This design was run with modified .lib files in place of the original ASAP7 PDK's. Gate delays, capacitances and power were changed (see the excerpt below), so these are not the results of the original ASAP7. The PDK's .lef, .gds and wire RC files are unchanged.

===== src/rtl/uart_pkg.sv =====
// Shared types for the UART receive path: error status encoding, FIFO entry, pointer sizing.
package uart_pkg;

  // Error status as produced by uart_rx.
  typedef logic [1:0] uart_err_t;
  localparam int unsigned UartErrFrameBit  = 0;  // stop bit sampled low
  localparam int unsigned UartErrParityBit = 1;  // parity mismatch

  localparam int unsigned UartDataWidth = 8;

  typedef struct packed {
    uart_err_t                  err;
    logic [UartDataWidth-1:0]   data;
  } uart_rx_entry_t;

  // A depth of one still needs a one-bit pointer to keep the vector legal.
  function automatic int unsigned ptr_width(int unsigned depth);
    return (depth > 1) ? $clog2(depth) : 1;
  endfunction

endpackage


===== src/rtl/uart_rx_timeout.sv =====
// Receive-timeout counter: counts baud_x16 ticks while data sits unread, saturating at the limit.
module uart_rx_timeout
  import uart_pkg::*;
#(
  parameter int unsigned TIMEOUT_TICKS = 640
) (
  input  logic i_clk,
  input  logic i_rstn,
  input  logic i_tick,
  input  logic i_active,
  input  logic i_clear,
  output logic o_timeout
);

  localparam int unsigned CntW = $clog2(TIMEOUT_TICKS) + 1;
  localparam logic [CntW-1:0] Limit = CntW'(TIMEOUT_TICKS);

  logic [CntW-1:0] cnt_d, cnt_q;

  always_comb begin
    cnt_d = cnt_q;
    if (i_clear || !i_active) begin
      cnt_d = '0;
    end else if (i_tick && (cnt_q != Limit)) begin
      cnt_d = cnt_q + CntW'(1);
    end
  end

  always_ff @(posedge i_clk or negedge i_rstn) begin
    if (!i_rstn) begin
      cnt_q <= '0;
    end else begin
      cnt_q <= cnt_d;
    end
  end

  assign o_timeout = (cnt_q == Limit);

endmodule


===== src/rtl/uart_rx_fifo.sv =====
// FWFT receive FIFO behind uart_rx with sticky overrun flag.
// Define UART_RX_TIMEOUT_EN to build the receive-timeout counter; otherwise o_timeout is 0.
module uart_rx_fifo
  import uart_pkg::*;
#(
  parameter int unsigned DATA_WIDTH    = 8,
  parameter int unsigned DEPTH         = 16,
  parameter int unsigned TIMEOUT_TICKS = 640
) (
  input  logic                     i_clk,
  input  logic                     i_rstn,
  input  logic [DATA_WIDTH-1:0]    i_din,
  input  logic                     i_valid,
  input  logic [1:0]               i_error,
  input  logic                     i_baud_x16,
  input  logic                     i_rd_en,
  input  logic                     i_clr_overrun,
  output logic [DATA_WIDTH-1:0]    o_dout,
  output logic [1:0]               o_derr,
  output logic                     o_empty,
  output logic                     o_full,
  output logic [$clog2(DEPTH):0]   o_count,
  output logic                     o_overrun,
  output logic                     o_timeout
);

  localparam int unsigned PtrW = ptr_width(DEPTH);
  localparam int unsigned CntW = $clog2(DEPTH) + 1;

  typedef struct packed {
    uart_err_t               err;
    logic [DATA_WIDTH-1:0]   data;
  } entry_t;

  entry_t          mem_q [DEPTH];
  logic [PtrW-1:0] wr_ptr_q, wr_ptr_d, rd_ptr_q, rd_ptr_d;
  logic [CntW-1:0] count_q, count_d;
  logic            overrun_q, overrun_d;
  logic            do_push, do_pop, drop;

  assign o_empty = (count_q == '0);
  assign o_full  = (count_q == CntW'(DEPTH));

  // A pop frees the slot the same cycle, so a write into a full FIFO with a pop is accepted.
  assign do_pop  = i_rd_en && !o_empty;
  assign do_push = i_valid && (!o_full || do_pop);
  assign drop    = i_valid && o_full && !do_pop;

  always_comb begin
    wr_ptr_d  = wr_ptr_q;
    rd_ptr_d  = rd_ptr_q;
    count_d   = count_q;
    overrun_d = overrun_q;
    if (do_push) wr_ptr_d = wr_ptr_q + PtrW'(1);
    if (do_pop)  rd_ptr_d = rd_ptr_q + PtrW'(1);
    unique case ({do_push, do_pop})
      2'b10:   count_d = count_q + CntW'(1);
      2'b01:   count_d = count_q - CntW'(1);
      default: count_d = count_q;
    endcase
    if (i_clr_overrun) overrun_d = 1'b0;
    if (drop)          overrun_d = 1'b1;
  end

  always_ff @(posedge i_clk or negedge i_rstn) begin
    if (!i_rstn) begin
      wr_ptr_q  <= '0;
      rd_ptr_q  <= '0;
      count_q   <= '0;
      overrun_q <= 1'b0;
    end else begin
      wr_ptr_q  <= wr_ptr_d;
      rd_ptr_q  <= rd_ptr_d;
      count_q   <= count_d;
      overrun_q <= overrun_d;
    end
  end

  // Storage is not reset; the outputs are masked while empty instead.
  always_ff @(posedge i_clk) begin
    if (do_push) begin
      mem_q[wr_ptr_q] <= '{err: i_error, data: i_din};
    end
  end

  assign o_dout    = o_empty ? '0 : mem_q[rd_ptr_q].data;
  assign o_derr    = o_empty ? '0 : mem_q[rd_ptr_q].err;
  assign o_count   = count_q;
  assign o_overrun = overrun_q;

`ifdef UART_RX_TIMEOUT_EN
  uart_rx_timeout #(
    .TIMEOUT_TICKS (TIMEOUT_TICKS)
  ) u_timeout (
    .i_clk     (i_clk),
    .i_rstn    (i_rstn),
    .i_tick    (i_baud_x16),
    .i_active  (!o_empty),
    .i_clear   (do_push || do_pop),
    .o_timeout (o_timeout)
  );
`else
  logic unused_timeout;
  assign unused_timeout = i_baud_x16 ^ (TIMEOUT_TICKS == 0);
  assign o_timeout      = 1'b0;
`endif

endmodule


===== config.mk =====
export PLATFORM = asap7
export DESIGN_NAME = uart_rx_fifo
export DESIGN_NICKNAME = d
export VERILOG_FILES = /design/src/rtl/uart_pkg.sv /design/src/rtl/uart_rx_timeout.sv /design/src/rtl/uart_rx_fifo.sv
export SDC_FILE = /design/constraint.sdc
export NUM_CORES = 1
export LEC_CHECK = 0
export ABC_CLOCK_PERIOD_IN_PS = 483
export BUFFER_PORTS_ARGS = -buffer_cell BUFx2_ASAP7_75t_R
export CORE_MARGIN = 1.2
export CORE_UTILIZATION = 45
export CORNER = WC
export DETAILED_ROUTE_END_ITERATION = 8
export GPL_TIMING_DRIVEN = 0
export SYNTH_ARGS = -nofsm -noshare
export SYNTH_HDL_FRONTEND = slang
export SYNTH_SLANG_ARGS = --single-unit
export WC_NLDM_LIB_FILES = /design/modified/asap7sc7p5t_AO_RVT_SS_nldm_211120.lib /design/modified/asap7sc7p5t_INVBUF_RVT_SS_nldm_220122.lib /design/modified/asap7sc7p5t_OA_RVT_SS_nldm_211120.lib /design/modified/asap7sc7p5t_SIMPLE_RVT_SS_nldm_211120.lib /design/modified/asap7sc7p5t_SEQ_RVT_SS_nldm_220123.lib

===== constraint.sdc =====
# times in ps, capacitances in fF
create_clock -name i_clk -period 483 [get_ports i_clk]
set_input_delay 24.15 -clock i_clk [delete_from_list [all_inputs] [get_ports i_clk]]
set_output_delay 24.15 -clock i_clk [all_outputs]
set_load 1 [all_outputs]

===== asap7_excerpts/config.mk =====
# From asap7/config.mk (excerpt)
# The design's config.mk overrides what is set with ?=.
export DONT_USE_CELLS          = *x1p*_ASAP7* *xp*_ASAP7*
export DONT_USE_CELLS          += SDF* ICG*
export IO_PLACER_H             ?= M4
export IO_PLACER_V             ?= M5
export MIN_ROUTING_LAYER       ?= M2
export MIN_CLK_ROUTING_LAYER   ?= M4
export MAX_ROUTING_LAYER       ?= M7

===== asap7_excerpts/tech.lef =====
# From asap7/lef/asap7_tech_1x_201209.lef (excerpt)
LAYER M2
  TYPE ROUTING ;
  DIRECTION HORIZONTAL ;
  WIDTH 0.018 ;
  PITCH 0.045 0.036 ;
END M2
LAYER M3
  TYPE ROUTING ;
  DIRECTION VERTICAL ;
  PITCH 0.036 ;
  WIDTH 0.018 ;
END M3
LAYER M4
  TYPE ROUTING ;
  DIRECTION HORIZONTAL ;
  PITCH 0.048 ;
  WIDTH 0.024 ;
END M4
LAYER M5
  TYPE ROUTING ;
  DIRECTION VERTICAL ;
  PITCH 0.048 ;
  WIDTH 0.024 ;
END M5
LAYER M6
  TYPE ROUTING ;
  DIRECTION HORIZONTAL ;
  PITCH 0.064 ;
  WIDTH 0.032 ;
END M6
LAYER M7
  TYPE ROUTING ;
  DIRECTION VERTICAL ;
  PITCH 0.064 ;
  WIDTH 0.032 ;
  TYPE ROUTING ;
  DIRECTION VERTICAL ;
END M7
# From asap7/lef/asap7sc7p5t_28_R_1x_220121a.lef (excerpt)
SITE asap7sc7p5t
  CLASS CORE ;
  SIZE 0.054 BY 0.270 ;
END asap7sc7p5t

===== asap7_excerpts/setRC.tcl =====
# From asap7/setRC.tcl (excerpt)
# kohm/um and fF/um, for estimates until the routed wires are extracted.
set_layer_rc -layer M2 -resistance 4.62311E-02 -capacitance 1.84542E-01
set_layer_rc -layer M3 -resistance 3.63251E-02 -capacitance 1.53955E-01
set_layer_rc -layer M4 -resistance 2.03083E-02 -capacitance 1.89434E-01
set_layer_rc -layer M5 -resistance 1.93005E-02 -capacitance 1.71593E-01
set_layer_rc -layer M6 -resistance 1.18619E-02 -capacitance 1.76146E-01
set_layer_rc -layer M7 -resistance 1.25311E-02 -capacitance 1.47030E-01
set_wire_rc -signal -resistance 3.23151E-02 -capacitance 1.73323E-01
set_wire_rc -clock -resistance 5.13971E-02 -capacitance 1.44549E-01

===== asap7_excerpts/modified/cells.lib =====
/* modified .lib: these are not the original PDK's values */
/* An excerpt, not the whole library; the values are the modified ones that the flow read. It holds,
   for a selection of cell families, the type with the most total area after synthesis. It also
   covers part of the worst setup path after layout. Some of that path's arcs have their delay
   table, with only the index points near the path's slews and loads. Where several tables fit an
   arc's edges, the slowest sets its delay; tables that set no delay on this path are left out. The
   other tables are samples, cut to their first index points. All files have the units and
   conditions of the first. Other cells, attributes and tables are omitted. */
/* /design/modified/asap7sc7p5t_AO_RVT_SS_nldm_211120.lib (modified) */
library (asap7sc7p5t_AO_RVT_SS_nldm_211120) {
  delay_model : table_lookup;
  capacitive_load_unit (1,ff);
  leakage_power_unit : "1pW";
  time_unit : "1ps";
  voltage_unit : "1V";
  nom_voltage : 0.63;
  lu_table_template (delay_template_7x7_x1) {
    variable_1 : input_net_transition;
    variable_2 : total_output_net_capacitance;
  }
  power_lut_template (power_template_7x7_x1) {
    variable_1 : input_transition_time;
    variable_2 : total_output_net_capacitance;
  }
  cell (AO21x1_ASAP7_75t_R) {
    area : 0.08748;
    leakage_power () {
      value : 1962.55;
    }
    pin (Y) {
      direction : output;
      function : "(A1 * A2) + (B)";
      timing () {
        related_pin : "A1";
        timing_sense : positive_unate;
        timing_type : combinational;
        cell_rise (delay_template_7x7_x1) {
          index_1 ("5, 10, 20");
          index_2 ("0.72, 1.44");
          values ( \
            "25.021, 30.3453", \
            "26.3014, 31.6289", \
            "28.7779, 34.0706" \
          );
        }
      }
      internal_power () {
        related_pin : "B";
        when : "(!A1 * !A2)";
        rise_power (power_template_7x7_x1) {
          index_1 ("5, 10, 20");
          index_2 ("0.72, 1.44");
          values ( \
            "0.0619255, 0.063957", \
            "0.0601318, 0.0622418", \
            "0.0568337, 0.0587007" \
          );
        }
      }
    }
    pin (A1) {
      direction : input;
      capacitance : 0.463055;
    }
    pin (A2) {
      direction : input;
      capacitance : 0.475427;
    }
    pin (B) {
      direction : input;
      capacitance : 0.476227;
    }
  }
}
/* /design/modified/asap7sc7p5t_INVBUF_RVT_SS_nldm_220122.lib (modified) */
library (asap7sc7p5t_INVBUF_RVT_SS_nldm_211120) {
  lu_table_template (delay_template_7x7_x1) {
    variable_1 : input_net_transition;
    variable_2 : total_output_net_capacitance;
  }
  cell (BUFx2_ASAP7_75t_R) {
    area : 0.0729;
    leakage_power () {
      value : 2263.08;
    }
    pin (Y) {
      direction : output;
      function : "A";
    }
    pin (A) {
      direction : input;
      capacitance : 0.34442;
    }
  }
  cell (BUFx6f_ASAP7_75t_R) {
    area : 0.1458;
    pin (Y) {
      direction : output;
      function : "A";
      timing () {
        related_pin : "A";
        timing_sense : positive_unate;
        timing_type : combinational;
        cell_rise (delay_template_7x7_x1) {
          index_1 ("10, 20");
          index_2 ("2.88, 5.76, 11.52, 23.04");
          values ( \
            "15.2561, 17.8756, 22.4074, 31.0644", \
            "17.7414, 20.2956, 24.8269, 33.465" \
          );
        }
      }
    }
    pin (A) {
      direction : input;
      capacitance : 0.761083;
    }
  }
  cell (INVx1_ASAP7_75t_R) {
    area : 0.04374;
    leakage_power () {
      value : 728.373;
    }
    pin (Y) {
      direction : output;
      function : "!A";
      timing () {
        related_pin : "A";
        timing_sense : negative_unate;
        timing_type : combinational;
        cell_fall (delay_template_7x7_x1) {
          index_1 ("20, 40, 80");
          index_2 ("0.72, 1.44, 2.88, 5.76");
          values ( \
            "13.0549, 16.9179, 23.7735, 37.4549", \
            "17.6036, 23.0628, 31.2857, 44.955", \
            "23.7401, 31.6098, 43.1472, 60.1171" \
          );
        }
      }
    }
    pin (A) {
      direction : input;
      capacitance : 0.387773;
    }
  }
}
/* /design/modified/asap7sc7p5t_OA_RVT_SS_nldm_211120.lib (modified) */
library (asap7sc7p5t_OA_RVT_SS_nldm_211120) {
  lu_table_template (delay_template_7x7_x1) {
    variable_1 : input_net_transition;
    variable_2 : total_output_net_capacitance;
  }
  cell (OA21x2_ASAP7_75t_R) {
    area : 0.10206;
    leakage_power () {
      value : 4841.62;
    }
    pin (Y) {
      direction : output;
      function : "(A1 * B) + (A2 * B)";
      timing () {
        related_pin : "A1";
        timing_sense : positive_unate;
        timing_type : combinational;
        cell_rise (delay_template_7x7_x1) {
          index_1 ("5, 10");
          index_2 ("1.44, 2.88");
          values ( \
            "30.1973, 35.9995", \
            "31.7284, 37.5386" \
          );
        }
      }
    }
    pin (A1) {
      direction : input;
      capacitance : 0.487355;
    }
    pin (A2) {
      direction : input;
      capacitance : 0.515778;
    }
    pin (B) {
      direction : input;
      capacitance : 0.505028;
    }
  }
}
/* /design/modified/asap7sc7p5t_SIMPLE_RVT_SS_nldm_211120.lib (modified) */
library (asap7sc7p5t_SIMPLE_RVT_SS_nldm_211120) {
  lu_table_template (delay_template_7x7_x1) {
    variable_1 : input_net_transition;
    variable_2 : total_output_net_capacitance;
  }
  power_lut_template (power_template_7x7_x1) {
    variable_1 : input_transition_time;
    variable_2 : total_output_net_capacitance;
  }
  cell (AND2x2_ASAP7_75t_R) {
    area : 0.08748;
    leakage_power () {
      value : 4991.2;
    }
    pin (Y) {
      direction : output;
      function : "(A * B)";
    }
    pin (A) {
      direction : input;
      capacitance : 0.313247;
    }
    pin (B) {
      direction : input;
      capacitance : 0.343272;
    }
  }
  cell (AND4x1_ASAP7_75t_R) {
    area : 0.10206;
    pin (Y) {
      direction : output;
      function : "(A * B * C * D)";
      timing () {
        related_pin : "D";
        timing_sense : positive_unate;
        timing_type : combinational;
        cell_rise (delay_template_7x7_x1) {
          index_1 ("40, 80");
          index_2 ("0.72, 1.44, 2.88");
          values ( \
            "30.3724, 34.3278, 41.0077", \
            "33.6652, 37.7558, 44.559" \
          );
        }
      }
    }
    pin (A) {
      direction : input;
      capacitance : 0.387143;
    }
    pin (B) {
      direction : input;
      capacitance : 0.357659;
    }
    pin (C) {
      direction : input;
      capacitance : 0.355116;
    }
    pin (D) {
      direction : input;
      capacitance : 0.368537;
    }
  }
  cell (FAx1_ASAP7_75t_R) {
    area : 0.20412;
    leakage_power () {
      value : 3391.4;
    }
    pin (CON) {
      direction : output;
      function : "(!A * !B) + (!A * !CI) + (!B * !CI)";
      timing () {
        related_pin : "CI";
        timing_sense : negative_unate;
        timing_type : combinational;
        when : "(!A * B)";
        cell_rise (delay_template_7x7_x1) {
          index_1 ("10, 20, 40");
          index_2 ("0.72, 1.44");
          values ( \
            "27.2583, 36.1088", \
            "29.772, 38.629", \
            "35.4879, 44.2127" \
          );
        }
      }
    }
    pin (SN) {
      direction : output;
      function : "(A * B * !CI) + (A * !B * CI) + (!A * B * CI) + (!A * !B * !CI)";
    }
    pin (A) {
      direction : input;
      capacitance : 1.16018;
    }
    pin (B) {
      direction : input;
      capacitance : 1.26944;
    }
    pin (CI) {
      direction : input;
      capacitance : 0.963309;
    }
  }
  cell (NAND2x1_ASAP7_75t_R) {
    area : 0.08748;
    leakage_power () {
      value : 1988.8;
    }
    pin (Y) {
      direction : output;
      function : "(!A) + (!B)";
    }
    pin (A) {
      direction : input;
      capacitance : 0.924899;
    }
    pin (B) {
      direction : input;
      capacitance : 0.924444;
    }
  }
  cell (NAND2x2_ASAP7_75t_R) {
    area : 0.1458;
    pin (Y) {
      direction : output;
      function : "(!A) + (!B)";
      timing () {
        related_pin : "B";
        timing_sense : negative_unate;
        timing_type : combinational;
        cell_fall (delay_template_7x7_x1) {
          index_1 ("10, 20");
          index_2 ("2.88, 5.76");
          values ( \
            "12.9385, 18.7625", \
            "15.9238, 21.7503" \
          );
        }
      }
    }
    pin (A) {
      direction : input;
      capacitance : 1.79122;
    }
    pin (B) {
      direction : input;
      capacitance : 1.91095;
    }
  }
  cell (NOR2x1_ASAP7_75t_R) {
    area : 0.08748;
    leakage_power () {
      value : 2421.03;
    }
    pin (Y) {
      direction : output;
      function : "(!A * !B)";
      timing () {
        related_pin : "A";
        timing_sense : negative_unate;
        timing_type : combinational;
        cell_rise (delay_template_7x7_x1) {
          index_1 ("5, 10, 20");
          index_2 ("0.72, 1.44, 2.88");
          values ( \
            "8.50627, 11.3428, 16.954", \
            "9.50185, 12.3595, 17.9937", \
            "11.2253, 14.1043, 19.7728" \
          );
        }
      }
      internal_power () {
        related_pin : "B";
        rise_power (power_template_7x7_x1) {
          index_1 ("5, 10");
          index_2 ("0.72, 1.44");
          values ( \
            "0.11281, 0.114451", \
            "0.109785, 0.111754" \
          );
        }
      }
    }
    pin (A) {
      direction : input;
      capacitance : 0.808576;
    }
    pin (B) {
      direction : input;
      capacitance : 0.821862;
    }
  }
  cell (OR3x1_ASAP7_75t_R) {
    area : 0.08748;
    pin (Y) {
      direction : output;
      function : "(A) + (B) + (C)";
      timing () {
        related_pin : "C";
        timing_sense : positive_unate;
        timing_type : combinational;
        cell_rise (delay_template_7x7_x1) {
          index_1 ("10, 20, 40");
          index_2 ("1.44, 2.88");
          values ( \
            "15.8215, 21.3261", \
            "17.8574, 23.3624", \
            "21.4424, 26.9646" \
          );
        }
      }
    }
    pin (A) {
      direction : input;
      capacitance : 0.384425;
    }
    pin (B) {
      direction : input;
      capacitance : 0.357632;
    }
    pin (C) {
      direction : input;
      capacitance : 0.357997;
    }
  }
  cell (OR4x1_ASAP7_75t_R) {
    area : 0.10206;
    leakage_power () {
      value : 2179.52;
    }
    pin (Y) {
      direction : output;
      function : "(A) + (B) + (C) + (D)";
    }
    pin (A) {
      direction : input;
      capacitance : 0.387792;
    }
    pin (B) {
      direction : input;
      capacitance : 0.356916;
    }
    pin (C) {
      direction : input;
      capacitance : 0.354097;
    }
    pin (D) {
      direction : input;
      capacitance : 0.367462;
    }
  }
  cell (TIEHIx1_ASAP7_75t_R) {
    area : 0.04374;
    leakage_power () {
      value : 2.39246;
    }
    pin (H) {
      direction : output;
      function : "1";
    }
  }
  cell (XNOR2x2_ASAP7_75t_R) {
    area : 0.16038;
    leakage_power () {
      value : 6166.32;
    }
    pin (Y) {
      direction : output;
      function : "(A * B) + (!A * !B)";
      timing () {
        related_pin : "B";
        timing_sense : negative_unate;
        timing_type : combinational;
        when : "!A";
        cell_rise (delay_template_7x7_x1) {
          index_1 ("5, 10");
          index_2 ("1.44, 2.88");
          values ( \
            "42.586, 47.8199", \
            "43.8185, 49.056" \
          );
        }
      }
    }
    pin (A) {
      direction : input;
      capacitance : 0.61349;
    }
    pin (B) {
      direction : input;
      capacitance : 0.583978;
    }
  }
}
/* /design/modified/asap7sc7p5t_SEQ_RVT_SS_nldm_220123.lib (modified) */
library (asap7sc7p5t_SEQ_RVT_SS_nldm_220123) {
  lu_table_template (delay_template_7x7) {
    variable_1 : input_net_transition;
    variable_2 : total_output_net_capacitance;
  }
  power_lut_template (passive_power_template_7x1) {
    variable_1 : input_transition_time;
  }
  cell (DFFASRHQNx1_ASAP7_75t_R) {
    area : 0.37908;
    pin (QN) {
      direction : output;
      function : "IQN";
      timing () {
        related_pin : "CLK";
        timing_sense : non_unate;
        timing_type : rising_edge;
        cell_rise (delay_template_7x7) {
          index_1 ("10, 20, 40");
          index_2 ("1.44, 2.88");
          values ( \
            "76.0048, 88.0007", \
            "79.321, 91.3184", \
            "85.4815, 97.4764" \
          );
        }
      }
    }
    pin (CLK) {
      direction : input;
      capacitance : 0.347186;
    }
    pin (D) {
      direction : input;
      capacitance : 0.422249;
    }
    pin (RESETN) {
      direction : input;
      capacitance : 0.56322;
    }
    pin (SETN) {
      direction : input;
      capacitance : 0.821128;
    }
    ff (IQN,IQNN) {
      clear : "!SETN";
      clocked_on : "CLK";
      next_state : "!D";
      preset : "!RESETN";
    }
  }
  cell (DFFHQNx1_ASAP7_75t_R) {
    area : 0.2916;
    leakage_power () {
      value : 6674.27;
    }
    pin (QN) {
      direction : output;
      function : "IQN";
    }
    pin (CLK) {
      direction : input;
      capacitance : 0.35731;
      internal_power () {
        when : "(!D * !QN)";
        fall_power (passive_power_template_7x1) {
          index_1 ("5, 10, 20");
          values ( \
            "0.451302, 0.449199, 0.445102" \
          );
        }
      }
    }
    pin (D) {
      direction : input;
      capacitance : 0.419781;
    }
    ff (IQN,IQNN) {
      clocked_on : "CLK";
      next_state : "!D";
    }
  }
}

The following results are with the modified .lib, not the original.
-- Word-level counts from Yosys, hierarchy flattened
Memories as Yosys holds them, arrays and structs flattened.
Index checks and enable logic that the tools add are counted.
- $add $sub $neg: 4
- equal/unequal tests: 3
- muxes and demuxes: 7
- reductions and logical operators: 11
- operators with widths (kind ; count):
    5-bit one-hot mux with 2 select lines ; 1
    4-bit by 1-bit adder with 4-bit output, second input constant ; 2
    8-bit two-way mux ; 1
    5-bit by 1-bit adder with 5-bit output, second input constant ; 1
    5-bit == test, second input constant ; 1
    5-bit logical NOT ; 1
    5-bit by 1-bit subtractor with 5-bit output, second input constant ; 1
    1-bit logical AND ; 4
    1-bit two-way mux ; 4
    2-bit nonzero test ; 2
    1-bit logical NOT ; 3
    2-bit by 1-bit == test with 1-bit output, second input constant ; 1
    2-bit == test, second input constant ; 1
    2-bit two-way mux ; 1
    1-bit logical OR ; 1
- bits in registers: 14
- memory bits (writable): 160
- input bits: 16
- output and inout port bits: 19
- logic and storage cells: 30
- memories kept: 1
- memories (memory ; words ; bits a word ; read ports ; clocked after memory_dff ; wr ports ; line ; source):
    mem_q ; 16 ; 10 ; 1 ; 0 ; 1 ; uart_rx_fifo.sv:35 ; entry_t mem_q [DEPTH];

-- Depth between registers and ports, before layout
- depth in word-level cells: 7
- depth in mapped cells: 13
- mapped depth without buffers: 12

-- Worst setup path after synthesis
No wires, ideal clock.
- path kind: reg2reg
- start point: register count_q[2] (netlist: o_count[2])
- end point: register count_q[3] (netlist: o_count[3])
- library setup time: 30.2 ps
- data arrival time: 404.7 ps
- data required time: 452.8 ps
- setup slack: 48.1 ps
- stages on the path, launching flop included: 14
- buffers on the path: 1
- clock period less this slack: 434.9 ps
- path through: DFFASRHQNx1 > AND4x1 > BUFx6f > NAND2x2 > INVx3 > OR3x1 > INVx1 > FAx1 > INVx1 > FAx1 > INVx1 > OR4x1 > AND4x1 > XNOR2x2
- word-level cells in the longest chain between the ends: 7
- elaborated cells between the ends (all ways): 13
- classes of those cells: add/sub: 2; eq/ne: 3; mux: 1; reduce/logical: 7
- RTL lines (element ; line ; source):
    from (decl) ; uart_rx_fifo.sv:37 ; logic [CntW-1:0] count_q, count_d;
    from (signal assigned) ; uart_rx_fifo.sv:74 ; count_q <= count_d;
    5-bit logical NOT (*) ; uart_rx_fifo.sv:41 ; assign o_empty = (count_q == '0);
    via o_empty ; uart_rx_fifo.sv:20 ; output logic o_empty,
    1-bit logical NOT (*) ; uart_rx_fifo.sv:45 ; assign do_pop = i_rd_en && !o_empty;
    1-bit logical AND (*) ; uart_rx_fifo.sv:45 ;
    1-bit logical OR ; uart_rx_fifo.sv:46 ; assign do_push = i_valid && (!o_full || do_pop);
    1-bit logical AND ; uart_rx_fifo.sv:46 ;
    2-bit by 1-bit == test with 1-bit output or 2-bit == test (tied branches) ; uart_rx_fifo.sv:56 ; unique case ({do_push, do_pop})
    5-bit one-hot mux with 2 select lines or 2-bit nonzero test (tied branches) ; n/a ;
Mark *: on every way through the listed nets, which the timed path passes. The rest lies on a longest branch.
A chain may end at the register's enable or synchronous reset.

-- Worst setup path after layout
- start point: register count_q[1] (netlist: o_count[1])
- end point: register count_q[3] (netlist: o_count[3])
- word-level cells in the longest chain between the ends: 7
- elaborated cells between the ends (all ways): 13
- classes of those cells: add/sub: 2; eq/ne: 3; mux: 1; reduce/logical: 7
- RTL lines (element ; line):
    5-bit logical NOT ; uart_rx_fifo.sv:41
    1-bit logical NOT ; uart_rx_fifo.sv:45
    1-bit logical AND ; uart_rx_fifo.sv:45
    1-bit logical OR ; uart_rx_fifo.sv:46
    1-bit logical AND ; uart_rx_fifo.sv:46
    2-bit by 1-bit == test with 1-bit output or 2-bit == test (tied branches) ; uart_rx_fifo.sv:56
    5-bit one-hot mux with 2 select lines or 2-bit nonzero test (tied branches) ; n/a
Parallel ways exist; a longest one is shown, timed or not.

-- The excerpt's cells in the synthesized netlist
- instances and area (cell type ; count ; area of all instances (um^2)):
    DFFHQNx1 ; 160 ; 46.656
    AO21x1 ; 239 ; 20.908
    NOR2x1 ; 173 ; 15.134
    AND2x2 ; 90 ; 7.873
    DFFASRHQNx1 ; 14 ; 5.307
    BUFx2 ; 71 ; 5.176
    AND4x1 ; 18 ; 1.837
    XNOR2x2 ; 7 ; 1.123
    INVx1 ; 20 ; 0.875
    FAx1 ; 2 ; 0.408
    NAND2x1 ; 4 ; 0.350
    OA21x2 ; 3 ; 0.306
    OR4x1 ; 3 ; 0.306
    BUFx6f ; 2 ; 0.292
    NAND2x2 ; 2 ; 0.292
    OR3x1 ; 3 ; 0.262
    TIEHIx1 ; 1 ; 0.044
    other types (18) ; 100 ; 11.649
    all cells ; 912 ; 118.798

-- Slew, load and delay along the final worst setup path
Extracted parasitics: loads include the wires, and delays are computed at the effective capacitance, not at the whole load.
- path kind: reg2reg
- clock arrival at the launching flip-flop: 70.6 ps
- arc by arc (cell type ; timing arc ; transitions ; input wire delay (ps) ; input transition (ps) ; fanout ; load capacitance (fF) ; cell delay (ps) ; arrival at the output (ps)):
    DFFASRHQNx1 ; CLK to QN ; rise to rise ; 0.0 ; 16.1 ; 3 ; 1.71 ; 80.2 ; 150.8
    AND4x1 ; D to Y ; rise to rise ; 0.2 ; 40.8 ; 1 ; 0.78 ; 30.7 ; 181.8
    BUFx6f ; A to Y ; rise to rise ; 0.0 ; 14.3 ; 9 ; 8.14 ; 19.9 ; 201.7
    NAND2x2 ; B to Y ; rise to fall ; 1.9 ; 19.4 ; 5 ; 3.50 ; 16.9 ; 220.6
    INVx3 ; A to Y ; fall to rise ; 0.2 ; 20.7 ; 4 ; 2.65 ; 15.7 ; 236.4
    OR3x1 ; C to Y ; rise to rise ; 0.2 ; 18.2 ; 4 ; 2.13 ; 20.0 ; 256.6
    INVx1 ; A to Y ; rise to fall ; 0.2 ; 21.1 ; 2 ; 2.53 ; 22.5 ; 279.3
    FAx1 ; A to CON ; fall to rise ; 0.1 ; 29.8 ; 2 ; 1.33 ; 41.1 ; 320.5
    INVx1 ; A to Y ; rise to fall ; 0.0 ; 64.5 ; 1 ; 1.16 ; 25.6 ; 346.1
    FAx1 ; CI to CON ; fall to rise ; 0.1 ; 26.8 ; 3 ; 1.26 ; 38.3 ; 384.6
    INVx1 ; A to Y ; rise to fall ; 0.0 ; 62.8 ; 2 ; 0.90 ; 22.7 ; 407.4
    OR4x1 ; D to Y ; fall to fall ; 0.1 ; 23.5 ; 1 ; 0.53 ; 34.0 ; 441.4
    AND4x1 ; D to Y ; fall to fall ; 0.0 ; 11.5 ; 1 ; 0.86 ; 16.2 ; 457.6
    XNOR2x2 ; B to Y ; fall to rise ; 0.1 ; 8.7 ; 1 ; 0.59 ; 40.4 ; 498.1
- data arrival time: 498.2 ps
- data required time: 527.6 ps
- setup slack: 29.4 ps

The following results are with the modified .lib, not the original.
==> results by group <==
Outcome
  • Status: finished clean

Critical path
  • Worst path arrival time: 498 ps
  • Required time of the critical path: 528 ps
  • Crit-path cells: AND4x1 > BUFx6f > NAND2x2 > INVx3 > OR3x1 > INVx1 > FAx1 > INVx1 > FAx1 > INVx1 > OR4x1 > AND4x1 > XNOR2x2
  • CP max stage delay: 80 ps
  • Setup crit end kind: flip-flop
  • CP max stage cell: DFFASRHQNx1
  • CP Class: reg -> reg
  • Cell count along the critical path: 13
  • Crit path top cell by count: INVx1
  • Max FO, Critical Path: 9
  • Startpoint Class: flip-flop
  • Sum of buffers and inverters on the critical path: 5
  • Worst Reg-to-Reg Cells: 13
  • Largest delay share family, worst path: simple AND/OR/NAND/NOR gates

Clock tree
  • Cts bufs inserted: 17
  • CTS H-tree depth: 4
  • CTS tree: done
  • CTS Sinks: 174
  • Post-CTS sizing: 0
  • Skew-Pair Late Insertion Delay: 71 ps
  • Root buffer cell: BUFx4
  • Clock Path Buffers: 2
  • Clk slew on worst S/H paths: 16 ps

Placement
  • Routability congestion estimate from global placement: 0.559
  • HPWL Detailed: 1900 microns
  • Port bufs: 22
  • Placed Cells: 1,065

Floorplanning
  • IO Pins: 35
  • Core Area: 258 sq um
  • Die width: 18.6 microns
  • Die Ht: 18.6 microns
  • Die area: 348 sq um
  • Starting density of the core: 46.0%
  • Row cnt: 59

Final layout
  • Post-layout util: 51.2%
  • Layout Nets: 1,006
  • Area Overhead vs Synth: 11.3%
  • Share of cells above drive strength 1: 27.0%
  • Number of diodes: 0
  • Non-filler cells, final: 1,119

Logic synthesis
  • Syn_area_per_cell: 0.130 sq um
  • Seq cells post-synth: 174
  • Yosys Warn Count: 1
  • Synth async-reset ratio: 8.05%
  • Cells after Synth: 912
  • Synth Flop Type: DFFHQNx1
  • Synth unique cells: 35
  • Seq/Total Area, Yosys: 43.7%
  • Synth Cell Area: 119 sq um

STA
  • Slew @ Worst Pin: 121 ps
  • Slew HR: 62.1%
  • Final hold vios: 0
  • Tcrit/Tclk final: 93.9%
  • Max-slew violation count: 0
  • Post-layout min period: 454 ps
  • FMAX: 2200 MHz
  • Skew final: 4.79 ps
  • Final setup viols: 0

Detailed routing
  • Residual DRC: 0
  • WL final: 2720 microns
  • Antenna-violating nets left: 0
  • DR pass1 iterations: 3
  • Via count: 8,209
  • Avg Vias per Cell: 7.34
  • Iteration-0 DRC Markers: 156
  • Wire per inst: 2.43 microns

GRT
  • Largest net degree at the start of global routing: 17
  • Vias in the first global route: 7,196
  • GRT Overall Usage: 9.52%
  • Wire length of the first global-routing pass: 4090 microns
  • Total gr overflow: 0

Hold path
  • Worst hold stages: 4
  • Hold WC Path Type: in -> reg

Job
  • Max_cap viols: 0

Power and ir drop
  • VDD IR max: 5370 uV
  • P_leak: 2490 nW
  • Cell Pwr Density: 13,600 nW/um^2
area by class of cell:
cell class / count / area [sq um]
plain buffers: 86 / 6.60
clock buffers: 19 / 3.91
clock inverters: 13 / 2.04
fillers: 1388 / 126
inverters: 22 / 1.01
multi-input cells: 628 / 59.1
flip-flops and latches: 174 / 52.0
well taps: 118 / 3.44
tie cells: 15 / 0.656
repair buffers: 44 / 3.43
where the power goes:
group | internal (mW) | switching (mW) | total, mW
clock network | 0.148 | 0.114 | 0.262
registers | 0.670 | 0.102 | 0.773
logic | 0.387 | 0.374 | 0.762
total | 1.20 | 0.590 | 1.80
path summary, 6_finish.rpt:
path / from / end / slack [ps]
worst min-delay path: i_rd_en / o_count[1] / 5
worst min register to register: mem_q[15][8] / mem_q[15][8] / 67
worst max register to register: o_count[1] / o_count[3] / 29
worst max-delay path: o_count[1] / o_count[3] / 29
min in group asynchronous: i_rstn / o_count[3] / 9
max in group asynchronous: i_rstn / o_overrun / 450
cells by family (layout without fill, tap and decap cells):
family | count (synthesis) | after routing | synth area share, %
AOI/OAI and AO/OA | 299 | 299 | 24.3
buffers and inverters | 108 | 184 | 6.41
xor gates and xnor gates | 9 | 9 | 1.23
adders and majority gates | 2 | 2 | 0.344
other | 2 | 15 | 0.0736
DFF | 174 | 174 | 43.7
and+or+nand+nor | 318 | 318 | 23.9
worst reg2reg max path: cells and delay by family, from the launching register on:
| family | cells | stage delay, ps |
|---|---|---|
| buffers and inverters | 5 | 107 |
| xor gates and xnor gates | 1 | 41 |
| adders and majority gates | 2 | 80 |
| DFF | 1 | 80 |
| and+or+nand+nor | 5 | 120 |
placed cells by master (no fill, tap or decap), types with 4 or more instances in the layout:
cell         Yosys  layout
XNOR2x2          7       7
AO22x1          20      20
AOI21x1         12      12
BUFx6f           2       5
BUFx2           71     112
BUFx10           0      16
AND2x2          90      90
INVx1           20      20
TIEHIx1          1      14
BUFx3           13      13
AND3x1          20      20
AO21x1         239     239
DFFHQNx1       160     160
NAND2x1          4       4
DFFASRHQNx1     14      14
AOI22x1         20      20
AND4x1          18      18
NOR2x1         173     173
synth_stat cells (all sizes together), types with 2 or more instances:
master	count	area share [%]
AO22	20	2.2
OR2	2	0.15
NOR3	2	0.27
AOI21	12	1.2
XOR2	2	0.28
BUF	86	5.6
AND3	20	1.5
OR4	3	0.26
AND4	18	1.5
OR3	3	0.22
AO21	239	18
NAND2	6	0.54
DFFHQN	160	39
XNOR2	7	0.95
FA	2	0.34
INV	22	0.85
AOI22	20	2.5
OA21	3	0.26
DFFASRHQN	14	4.5
NOR2	173	13
AND2	90	6.6
timing repair:
| item | 4_1_cts | 5_1_grt |
|---|---|---|
| setup endpoints to repair | 0 | 1 |
| endpoints found under the hold margin | 76 | 1 |
| setup buffers | 0 | 3 |
| hold buffers | 18 | 1 |
per-layer routing:
metal | wire length [microns] | GRT usage, % | up-vias
M5 | 25 | 1.35 | 0
M4 | 225 | 2.45 | 22
M2 | 1200 | 24.5 | 4600
M3 | 1270 | 18.2 | 402
M7 | 0 | 0 | -
M1 | - | - | 3185
M6 | 0 | 0 | 0
state kept, by name (all words and copies together) (netlist names):
signal     flops
o_overrun      1
rd_ptr_q       4
o_count        5
mem_q        160
wr_ptr_q       4
per-stage QoR:
step / setup TNS (ps) / hold WS (ps) / worst slack, ps / power [mW] / cell area [sq um]
3_3_place_gp: 0 / 26.0 / 5.36 / 1.53 / 124
5_1_grt: -1.24 / 2.30 / -1.24 / 1.87 / 132
6_report: 0 / 5.29 / 29.4 / 1.80 / 132
2_1_floorplan: 0 / -0.990 / 48.1 / 1.38 / 119
4_1_cts: 0 / 0.779 / 1.70 / 1.79 / 132
3_5_place_dp: 0 / 27.5 / 3.99 / 1.53 / 124
No activity file was read; power rests on OpenSTA's default activity.
